<file path="config.mk">
export PLATFORM = asap7
export DESIGN_NAME = hazard_scoreboard
export DESIGN_NICKNAME = d
export VERILOG_FILES = /design/src/rtl/hazard_scoreboard.sv
export SDC_FILE = /design/constraint.sdc
export NUM_CORES = 1
export LEC_CHECK = 0
export BUFFER_PORTS_ARGS = -buffer_cell BUFx4_ASAP7_75t_R
export CAP_MARGIN = 5
export CELL_PAD_IN_SITES_DETAIL_PLACEMENT = 1
export CELL_PAD_IN_SITES_GLOBAL_PLACEMENT = 1
export CORE_MARGIN = 1.2
export CORE_UTILIZATION = 45
export CORNER = TC
export DETAILED_ROUTE_END_ITERATION = 8
export PLACE_DENSITY = 0.8
export SKIP_LAST_GASP = 1
export SLEW_MARGIN = 10
export SYNTH_ARGS = -nofsm -noshare
export SYNTH_HDL_FRONTEND = slang
export SYNTH_SLANG_ARGS = --single-unit
</file>
<file path="constraint.sdc">
# times in ps, capacitances in fF
create_clock -name hs_clk -period 970 [get_ports hs_clk]
set_input_delay 48.5 -clock hs_clk [delete_from_list [all_inputs] [get_ports hs_clk]]
set_output_delay 48.5 -clock hs_clk [all_outputs]
set_load 1 [all_outputs]
</file>
<file path="src/rtl/hazard_scoreboard.sv">
// Issue-stage register scoreboard: 2-bit pending-write counters, RAW/WAW stall and post-branch issue block.
// Optional macro HAZARD_SCOREBOARD_BYPASS_EN lets a reader issue alongside the final writeback of its source.
module hazard_scoreboard #(
    parameter int AWIDTH  = 5,
    parameter int BR_WAIT = 2
) (
    input  logic              hs_clk,
    input  logic              hs_rst,
    input  logic              hs_i_ce,
    input  logic [AWIDTH-1:0] hs_i_addr_rs,
    input  logic [AWIDTH-1:0] hs_i_addr_rt,
    input  logic              hs_i_use_rs,
    input  logic              hs_i_use_rt,
    input  logic              hs_i_reg_wr,
    input  logic [AWIDTH-1:0] hs_i_addr_wr,
    input  logic              hs_i_branch,
    input  logic              hs_i_wb_en,
    input  logic [AWIDTH-1:0] hs_i_wb_addr,
    output logic              hs_o_issue,
    output logic              hs_o_stall,
    output logic              hs_o_busy
);
    localparam int NREG = 1 << AWIDTH;

    typedef enum logic [1:0] {S_RUN, S_STALL, S_BRW} state_t;

    state_t     state_q;
    logic [2:0] br_cnt_q;
    logic [1:0] cnt_q [NREG];
    logic [1:0] cnt_d [NREG];
    logic       busy_q;
    logic       any_pending;

    logic [1:0] cnt_rs, cnt_rt, cnt_wr, cnt_wb;
    logic       byp_rs, byp_rt;
    logic       raw_rs, raw_rt, waw, hazard;
    logic       issue_ok, inc_en, dec_en;

    assign cnt_rs = cnt_q[hs_i_addr_rs];
    assign cnt_rt = cnt_q[hs_i_addr_rt];
    assign cnt_wr = cnt_q[hs_i_addr_wr];
    assign cnt_wb = cnt_q[hs_i_wb_addr];

`ifdef HAZARD_SCOREBOARD_BYPASS_EN
    // The last outstanding write retiring this cycle satisfies the reader.
    assign byp_rs = (cnt_rs == 2'd1) && hs_i_wb_en && (hs_i_wb_addr == hs_i_addr_rs);
    assign byp_rt = (cnt_rt == 2'd1) && hs_i_wb_en && (hs_i_wb_addr == hs_i_addr_rt);
`else
    assign byp_rs = 1'b0;
    assign byp_rt = 1'b0;
`endif

    assign raw_rs = hs_i_use_rs && (hs_i_addr_rs != '0) && (cnt_rs != 2'd0) && !byp_rs;
    assign raw_rt = hs_i_use_rt && (hs_i_addr_rt != '0) && (cnt_rt != 2'd0) && !byp_rt;
    assign waw    = hs_i_reg_wr && (hs_i_addr_wr != '0) && (cnt_wr == 2'd3);
    assign hazard = raw_rs || raw_rt || waw;

    assign issue_ok   = hs_rst && hs_i_ce && !hazard && (state_q != S_BRW);
    assign hs_o_issue = issue_ok;
    assign hs_o_stall = hs_rst && hs_i_ce && !issue_ok;
    assign hs_o_busy  = busy_q;

    assign inc_en = issue_ok && hs_i_reg_wr && (hs_i_addr_wr != '0);
    assign dec_en = hs_i_wb_en && (hs_i_wb_addr != '0) && (cnt_wb != 2'd0);

    generate
        for (genvar gi = 0; gi < NREG; gi++) begin : g_cnt
            if (gi == 0) begin : g_zero
                assign cnt_d[gi] = 2'd0;
            end else begin : g_reg
                logic inc_hit, dec_hit;
                assign inc_hit = inc_en && (hs_i_addr_wr == AWIDTH'(gi));
                assign dec_hit = dec_en && (hs_i_wb_addr == AWIDTH'(gi));
                always_comb begin
                    cnt_d[gi] = cnt_q[gi];
                    if (inc_hit && !dec_hit)
                        cnt_d[gi] = cnt_q[gi] + 2'd1;
                    else if (dec_hit && !inc_hit)
                        cnt_d[gi] = cnt_q[gi] - 2'd1;
                end
            end
        end
    endgenerate

    always_comb begin
        any_pending = 1'b0;
        for (int i = 1; i < NREG; i++)
            any_pending = any_pending | (cnt_q[i] != 2'd0);
    end

    always_ff @(posedge hs_clk or negedge hs_rst) begin
        if (!hs_rst) begin
            for (int i = 0; i < NREG; i++)
                cnt_q[i] <= 2'd0;
            busy_q <= 1'b0;
        end else begin
            for (int i = 0; i < NREG; i++)
                cnt_q[i] <= cnt_d[i];
            busy_q <= any_pending;
        end
    end

    // BR_WAIT counts the blocked cycles still to come; leaving at 1 gives exactly BR_WAIT of them.
    always_ff @(posedge hs_clk or negedge hs_rst) begin
        if (!hs_rst) begin
            state_q  <= S_RUN;
            br_cnt_q <= 3'd0;
        end else begin
            case (state_q)
                S_RUN, S_STALL: begin
                    if (issue_ok && hs_i_branch) begin
                        state_q  <= S_BRW;
                        br_cnt_q <= 3'(BR_WAIT);
                    end else if (hs_i_ce && !issue_ok) begin
                        state_q <= S_STALL;
                    end else begin
                        state_q <= S_RUN;
                    end
                end
                S_BRW: begin
                    if (br_cnt_q <= 3'd1) begin
                        state_q  <= S_RUN;
                        br_cnt_q <= 3'd0;
                    end else begin
                        br_cnt_q <= br_cnt_q - 3'd1;
                    end
                end
                default: begin
                    state_q  <= S_RUN;
                    br_cnt_q <= 3'd0;
                end
            endcase
        end
    end
endmodule

</file>
==> results of run 1 <==
[cells in the final DEF (no fill, tap or decap), types with 8 or more instances in the layout]
master       count
NAND2x1         68
XNOR2x2         53
OA21x2           8
INVx1           58
AO221x1         13
DFFASRHQNx1     68
OR2x2           17
OR4x1           29
AOI21x1         14
OA211x2         52
AND3x1          73
TIEHIx1         68
OR5x1           17
OAI21x1         27
OR3x1           48
BUFx4           39
AND2x2          16
AO21x1          21
[layout make-up]
type,instances,share of cell area [%]
Clock inverter,5,0.428
Multi-Input combinational cell,508,58.8
Clock buffer,11,1.36
Inverter,58,2.66
Sequential cell,68,27.0
Timing Repair Buffer,33,3.46
Tap cell,102,3.12
Tie cell,68,3.12
[stage by stage]
stage | setup slack [ps] | cell area, sq um | power, mW | util, %
floorplan | 534 | 91.2 | 0.270 | -
global placement | 389 | 93.5 | 0.285 | 48.7
detailed placement | 380 | 93.5 | 0.289 | 48.7
CTS | 349 | 95.3 | 0.346 | 49.7
global route | 330 | 95.3 | 0.357 | 49.7
finish | 344 | 95.3 | 0.347 | 49.7
[sequential cells by signal, indices dropped and copies added (netlist names)]
register   count
br_cnt_q       3
state_q        2
cnt_q         62
hs_o_busy      1
[worst paths after layout]
path                                 from          to  slack (ps)  depth (start not counted)
worst max register to register  cnt_q[32]   cnt_q[31]         423                          9
worst min register to register  cnt_q[31]   cnt_q[31]          61                          1
max in group asynchronous          hs_rst    cnt_q[5]         861                          3
min in group asynchronous          hs_rst   cnt_q[43]          20                          3
worst max-delay path            cnt_q[32]  hs_o_stall         344                          9
worst min-delay path              hs_i_ce  state_q[0]           7                          2
[worst max-delay path, stage by stage (launching register included)]
cell	delay (ps)
DFFASRHQNx1	83
NAND2x1	28
AO21x1	31
AO222x2	44
OA211x2	33
OA221x2	40
OR4x1	115
OR2x2	74
AND3x1	28
BUFx4	25
[layer usage]
layer | GRT usage (%) | vias to the layer above | share of wire (%)
M4 | 1.28 | 79 | 8.9
M1 | - | 2525 | -
M6 | 0 | 0 | 0
M5 | 3.43 | 0 | 3.9
M7 | 0 | - | 0
M3 | 22.9 | 517 | 52
M2 | 23.6 | 3967 | 36
[report_power, final]
part | leakage [nW] | internal (mW) | switching, mW
clock | 2.08 | 0.0267 | 0.0320
sequential | 13.1 | 0.116 | 0.0471
combinational | 53.3 | 0.0693 | 0.0559
total | 68.4 | 0.212 | 0.135
[logic make-up after synthesis]
logic type                share of synthesized area, %
AOI/OAI and AO/OA                                 21.9
xor gates and xnor gates                          11.3
buffers and inverters                             7.28
DFF                                               29.2
other                                           0.0495
and+or+nand+nor                                   30.2
==> results.json, run 1 <==
{
  "synthesis.area_sq_um": 88.3,
  "core_sq_um": 192,
  "die_w_microns": 16.4,
  "netlist.area_leader.share_pct": 29.2,
  "synth_top_area_cell": "DFFASRHQNx1",
  "synth_common_cells": "73 x AND3x1, 68 x DFFASRHQNx1, 68 x NAND2x1",
  "postSynthAreaPerCell_sq_um": 0.130,
  "remaining_drc_errors": 0,
  "ir_drop_mv": 0.823,
  "async_reset_ff_share_pct": 100,
  "rsz0062_at_grt": "no",
  "synthFlopType": "DFFASRHQNx1",
  "fin_crit_sh_pct": 64.6,
  "dp_hpwl_microns": 1750,
  "fmax_ghz": 1.60,
  "cts.clk_slew.worst_paths_ps": 24,
  "setup_violations": 0,
  "via_count": 7088,
  "slew_viol_final": 0,
  "worstSkewPairLatency_ps": 65,
  "final_nets": 774,
  "seq_area_sq_um": 25.8,
  "drt_first_pass_iters": 4,
  "setup-tns-final_ps": 0,
  "grt_pass1_wl_microns": 3560,
  "hold_ws_ps": 6.97,
  "die_area_sq_um": 269,
  "dr_wl_m4_microns": 211,
  "postSynthCellCount": 681,
  "ys_seq_elements": 68,
  "drive_gt1_share_pct": 28.6,
  "grtUsageTotal_pct": 10.6,
  "dp_cells": 835,
  "m2Wirelength_microns": 841,
  "drv_cap": 0,
  "first_iter_violations": 212,
  "initial_core_util_pct": 46.0,
  "synth.distinct_cells": 40,
  "worstPathRequired_ps": 922,
  "endpoint_kind": "output pin",
  "wl_per_cell_microns": 2.77,
  "grt-ovfl-total": 0,
  "port_buffers": 30,
  "path_class": "flip-flop to output pin",
  "clock_path_buffers": 2,
  "routed_via_density": 8.31,
  "place_congestion": 0.615,
  "rows": 51,
  "post-route-min-period_ps": 626,
  "worst_slew_pin_slew_ps": 221,
  "route.m3.wl_microns": 1220,
  "status": "finished, final reports clean",
  "clockRootBuffer": "BUFx4",
  "cts_tree": "done",
  "postCtsSetupBuffers": 0,
  "ios": 31,
  "finalNonFillerCells": 853,
  "skew_ps": 4.86,
  "startpoint_type": "flip-flop",
  "hold_path.class": "input pin to flip-flop",
  "power.density_mw_per_mm2": 3640,
  "synth.area.top_cells": "DFFASRHQNx1 29%, XNOR2x2 9.6%, AND3x1 7.2%",
  "yosysMostFrequentCell": "AND3x1",
  "synth_warnings": 1,
  "p_leak_nw": 68.4,
  "numCtsBuffers": 9,
  "finalHoldViolations": 0,
  "area_growth_pct": 7.94,
  "arrival_ps": 578,
  "cts_hold_buf": 2,
  "max_slew_margin_pct": 31.1,
  "path_max_fanout": 33,
  "grt_max_degree": 65,
  "wl_microns": 2360,
  "n_antenna_cell": 0,
  "seq_area_frac_synth_pct": 29.2,
  "htreeDepth": 3,
  "grt_pass1_vias": 6613,
  "post_cts_resized": 0,
  "fillerInstances": 1320,
  "cts.sinks": 68,
  "antenna_left": 0,
  "die_h_microns": 16.4,
  "multi_input_area_sq_um": 56.1
}
Note: power is estimated with default switching activity, not from simulation.
==> run 2: changes to the inputs <==
==> constraint.sdc (replaced) <==
# times in ps, capacitances in fF
create_clock -name hs_clk -period 620 [get_ports hs_clk]
set_input_delay 31 -clock hs_clk [delete_from_list [all_inputs] [get_ports hs_clk]]
set_output_delay 31 -clock hs_clk [all_outputs]
set_load 1 [all_outputs]
==> run 2 against run 1 <==
Effect of this change:
- global-route usage fell by 0.069 points
- register-to-register slack got worse by 320 ps
- routed wire length fell by 0.25%
- cell count rose by 0.23%
- sequential cell count did not move
- via count rose by 0.73%
- count of clock-buffer cells in the layout rose by 2
- first-iteration DRC count rose by 25%
- clock power rose by 61%
- total power rose by 57%
- final area rose by 0.28%
- clock skew fell by 0.25 ps
==> results.json, run 2 (same netlist as run 1, synthesis figures left out) <==
{
  "skew_ps": 4.61,
  "port_buffers": 30,
  "fmax_ghz": 1.81,
  "power.density_mw_per_mm2": 5710,
  "fin_area_sq_um": 95.6,
  "worst_slew_pin_slew_ps": 188,
  "remaining_drc_errors": 0,
  "ios": 31,
  "grt-ovfl-total": 0,
  "rsz0062_at_grt": "no",
  "die_w_microns": 16.4,
  "worstPathRequired_ps": 589,
  "switching_share_pct": 38.4,
  "clock_path_buffers": 2,
  "htreeDepth": 3,
  "grtUsageTotal_pct": 10.5,
  "drt_first_pass_iters": 4,
  "arrival_ps": 520,
  "dp_cells": 836,
  "startpoint_type": "flip-flop",
  "final_nets": 776,
  "die_h_microns": 16.4,
  "routed_via_density": 8.35,
  "dpl-instance-area_sq_um": 93.6,
  "path_class": "flip-flop to output pin",
  "power_frac_comb_pct": 36.0,
  "ir_drop_mv": 1.37,
  "hold_ws_ps": 3.78,
  "area_growth_pct": 8.24,
  "wl_per_cell_microns": 2.76,
  "n_antenna_cell": 0,
  "worstSkewPairLatency_ps": 65,
  "status": "finished, final reports clean",
  "grt_pass1_vias": 6575,
  "layout_common_cells": "73 x AND3x1, 68 x NAND2x1, 68 x DFFASRHQNx1, 68 x TIEHIx1, 58 x INVx1",
  "cts_tree": "done",
  "finalHoldViolations": 0,
  "dr_wl_m4_microns": 240,
  "internal_power_uw": 336,
  "fin_crit_sh_pct": 88.9,
  "pre_cts_ws_ps": 81.8,
  "post-route-min-period_ps": 551,
  "worstPathCellList": "AOI21x1, AO21x1, AO222x2, OA211x2, OA221x2, OR4x1, OR2x2, AND3x1, BUFx4",
  "die_area_sq_um": 269,
  "crit_buf_inv": 1,
  "layout_commonest_cell": "AND3x1",
  "p_sw_uw": 210,
  "rows": 51,
  "path_max_fanout": 16,
  "critPathTopFamily": "simple AND/OR/NAND/NOR gates",
  "power_frac_clock_pct": 17.3,
  "largestRegisters": "cnt_q: 62 flops, br_cnt_q: 3 flops, state_q: 2 flops",
  "dp_hpwl_microns": 1740,
  "hold_path.class": "input pin to async pin",
  "first_iter_violations": 266,
  "max_slew_margin_pct": 41.4,
  "drv_cap": 0,
  "endpoint_kind": "output pin",
  "wl_microns": 2360,
  "final.setup.worst_slack_ps": 68.7,
  "setup_violations": 0,
  "slew_viol_final": 0,
  "place_congestion": 0.652,
  "drive_gt1_share_pct": 28.8,
  "largest_reg_flops": 62,
  "clockRootBuffer": "BUFx4",
  "p_leak_nw": 68.8,
  "critical-path-max-stage-delay_ps": 91,
  "grt_max_degree": 65,
  "via_count": 7140,
  "critical-path-slowest-cell": "DFFASRHQNx1",
  "grt_pass1_wl_microns": 3540,
  "m2Wirelength_microns": 835,
  "postCtsSetupBuffers": 0,
  "numCtsBuffers": 9,
  "p_seq_share_pct": 46.7,
  "cts.sinks": 68,
  "post_cts_resized": 0,
  "setup-tns-final_ps": 0,
  "largest-register": "cnt_q",
  "core_sq_um": 192,
  "initial_core_util_pct": 46.0,
  "route.m3.wl_microns": 1200,
  "antenna_left": 0,
  "finalNonFillerCells": 855,
  "cts.clk_slew.worst_paths_ps": 24
}
run 2: cell count changes in the layout (fill, tap and decap cells not counted), sizes merged:
| cell | change |
|---|---|
| INV | -2 |
| BUF | +4 |
run 2: power by group through the flow:
stage / logic [mW] / clock network (mW) / registers, mW
after floorplan: 0.189 / 0 / 0.233
after global placement: 0.190 / 0 / 0.256
after detailed placement: 0.193 / 0 / 0.258
after CTS: 0.194 / 0.0960 / 0.255
after global routing: 0.203 / 0.0999 / 0.259
final: 0.196 / 0.0943 / 0.255
run 2: worst paths after layout:
| kind | startpoint | depth (start not counted) | to | slack (ps) |
|---|---|---|---|---|
| worst max-delay path | cnt_q[34] | 9 | hs_o_stall | 69 |
| worst min-delay path | hs_rst | 3 | cnt_q[42] | 4 |
| worst max register to register | cnt_q[40] | 10 | cnt_q[34] | 103 |
| worst min register to register | cnt_q[7] | 1 | cnt_q[7] | 60 |
| max in group asynchronous | hs_rst | 3 | cnt_q[26] | 530 |
| min in group hs_clk | hs_i_ce | 3 | state_q[0] | 6 |
run 2: repair_timing:
item,4_1_cts,5_1_grt
endpoints found under the setup margin,0,0
hold buffers,3,0
hold endpoints to repair,8,0
run 2: tightest hold or removal path: stages:
cell and delay (ps):
BUFx2 13, BUFx4 27, BUFx2 30
run 2: through the flow:
step	util, %	total power [mW]
floorplan	-	0.422
global placement	48.8	0.446
detailed placement	48.8	0.451
CTS	49.8	0.545
global route	49.8	0.562
finish	49.8	0.545
run 2: area by class of cell:
cell class	count	area, sq um
sequential	68	25.8
tie	68	2.97
inverter	58	2.54
clock buffer	13	1.52
multi-input combinational	508	56.1
tap	102	2.97
clock inverter	3	0.233
fill	1283	96.3
timing repair buffer	35	3.51
run 2: routing by layer:
layer / up-vias / GRT usage, % / share of wire [%]
M7: - / 0 / 0
M6: 0 / 0 / 0
M5: 0 / 3.18 / 3.3
M4: 62 / 2.21 / 10
M3: 512 / 22.6 / 51
M2: 4038 / 23.0 / 35
M1: 2528 / - / -
==> run 3: changes to the inputs <==
--- a/config.mk
+++ b/config.mk
@@ -10,10 +10,10 @@
 export CELL_PAD_IN_SITES_DETAIL_PLACEMENT = 1
 export CELL_PAD_IN_SITES_GLOBAL_PLACEMENT = 1
 export CORE_MARGIN = 1.2
-export CORE_UTILIZATION = 45
+export CORE_UTILIZATION = 50
 export CORNER = TC
 export DETAILED_ROUTE_END_ITERATION = 8
-export PLACE_DENSITY = 0.8
+export PLACE_DENSITY = 0.86
 export SKIP_LAST_GASP = 1
 export SLEW_MARGIN = 10
 export SYNTH_ARGS = -nofsm -noshare
==> run 3 against run 2 <==
Effect of this change:
- total power is 0.89% higher
- clock skew increased by 0.42 ps
- first-iteration DRC count up 33%
- final area decreased by 0.23%
==> results.json, run 3 (same netlist as run 1, synthesis figures left out) <==
{
  "status": "finished, final reports clean",
  "pre_cts_ws_ps": 74.5,
  "numCtsBuffers": 9,
  "dpl-instance-area_sq_um": 93.4,
  "rows": 48,
  "n_antenna_cell": 0,
  "fin_area_sq_um": 95.4,
  "area_growth_pct": 7.99,
  "rsz0062_at_grt": "no",
  "cts.sinks": 68,
  "via_count": 7193,
  "wl_per_cell_microns": 2.73,
  "die_w_microns": 15.7,
  "initial_core_util_pct": 51.5,
  "p_leak_nw": 68.9,
  "hold_path.class": "input pin to flip-flop",
  "dr_wl_m4_microns": 255,
  "layout_commonest_cell": "AND3x1",
  "path_max_fanout": 16,
  "m2Wirelength_microns": 801,
  "core_sq_um": 171,
  "cts_tree": "done",
  "r2r_slack_ps": 91,
  "layout_common_cells": "73 x AND3x1, 68 x NAND2x1, 68 x DFFASRHQNx1, 68 x TIEHIx1, 58 x INVx1",
  "largest-register": "cnt_q",
  "crit_end": "hs_o_stall",
  "finalHoldViolations": 0,
  "ios": 31,
  "grt-ovfl-total": 0,
  "postCtsSetupBuffers": 0,
  "drt_first_pass_iters": 5,
  "fillerInstances": 1232,
  "largestRegisters": "cnt_q: 62 flops, br_cnt_q: 3 flops, state_q: 2 flops",
  "post-route-min-period_ps": 557,
  "grtUsageTotal_pct": 11.3,
  "cts.clk_slew.worst_paths_ps": 24,
  "die_area_sq_um": 246,
  "clock_path_buffers": 2,
  "power.density_mw_per_mm2": 5770,
  "port_buffers": 30,
  "clockRootBuffer": "BUFx4",
  "final_nets": 774,
  "drive_gt1_share_pct": 28.6,
  "cp-startpoint": "cnt_q[32]",
  "first_iter_violations": 355,
  "worstSkewPairLatency_ps": 66,
  "fmax_ghz": 1.80,
  "drv_cap": 0,
  "grt_pass1_wl_microns": 3500,
  "remaining_drc_errors": 0,
  "reg2reg_to": "cnt_q[50]",
  "arrival_ps": 526,
  "die_h_microns": 15.7,
  "routed_via_density": 8.49,
  "setup-tns-final_ps": 0,
  "antenna_left": 0,
  "path_class": "flip-flop to output pin",
  "slew_viol_final": 0,
  "r2r_cells": 10,
  "dp_hpwl_microns": 1690,
  "r2r-start": "cnt_q[32]",
  "worstPathRequired_ps": 589,
  "fin_crit_sh_pct": 89.8,
  "place_congestion": 0.649,
  "largest_reg_flops": 62,
  "worst_slew_pin_slew_ps": 226,
  "startpoint_type": "flip-flop",
  "htreeDepth": 3,
  "wl_microns": 2310,
  "ir_drop_mv": 1.49,
  "final.setup.worst_slack_ps": 63.4,
  "max_slew_margin_pct": 29.4,
  "grt_max_degree": 70,
  "grt_pass1_vias": 6539,
  "route.m3.wl_microns": 1160,
  "skew_ps": 5.03,
  "endpoint_kind": "output pin",
  "post_cts_resized": 0,
  "setup_violations": 0
}
## run 3: cell types whose count changed in the layout (fill, tap and decap cells not counted), sizes merged
cell,delta
INV,+1
BUF,-3
## run 3: final cells by class
type | instances | area [sq um] | share of cell area [%]
clock buffers | 12 | 1.50 | 1.57
clock inverters | 4 | 0.350 | 0.367
inverters | 58 | 2.54 | 2.66
multi-input cells | 508 | 56.1 | 58.8
flip-flops and latches | 68 | 25.8 | 27.0
well taps | 96 | 2.80 | 2.94
tie cells | 68 | 2.97 | 3.12
repair buffers | 33 | 3.37 | 3.53
## run 3: repair_timing
item / in CTS / in global routing
endpoints found under the setup margin: 0 / 0
hold buffers: 1 / 0
hold endpoints to repair: 1 / 0
## run 3: worst min path at each step
stage | from | to | slack, ps | cells after the start
floorplan | hs_rst | br_cnt_q[0] | 10 | 0
global placement | hs_i_ce | state_q[0] | 60 | 2
detailed placement | hs_i_ce | state_q[0] | 60 | 2
CTS | hs_i_ce | state_q[0] | 2 | 3
global route | hs_i_ce | state_q[0] | 2 | 3
finish | hs_i_ce | state_q[0] | 4 | 3
## run 3: per-stage QoR
| step | cells | total power [mW] | utilization, % | hold slack [ps] |
|---|---|---|---|---|
| global route | 847 | 0.566 | 55.6 | 1.87 |
| global placement | 830 | 0.445 | 54.5 | 60.1 |
| detailed placement | 830 | 0.452 | 54.5 | 60.3 |
| finish | 847 | 0.550 | 55.6 | 4.29 |
| CTS | 847 | 0.549 | 55.6 | 2.01 |
| floorplan | 748 | 0.422 | - | 9.84 |
## run 3: power by group
group	internal (mW)	leakage [nW]	switching, mW
Clock	0.0481	2.34	0.0512
Combinational	0.109	53.5	0.0872
Sequential	0.181	13.1	0.0737
## run 3: layer usage
metal | share of wire (%) | vias to the layer above | global-route usage, %
M2 | 35 | 3999 | 25.4
M5 | 3.9 | 0 | 3.48
M7 | 0 | - | 0
M6 | 0 | 0 | 0
M4 | 11 | 91 | 2.36
M1 | - | 2526 | -
M3 | 50 | 577 | 23.4
## run 3: critical path, stage by stage (launching register included)
cell and delay (ps):
DFFASRHQNx1 83, NAND2x1 28, AO21x1 31, AO222x2 44
OA211x2 32, OA221x2 39, OR4x1 79, OR2x2 64
AND3x1 27, BUFx4 26
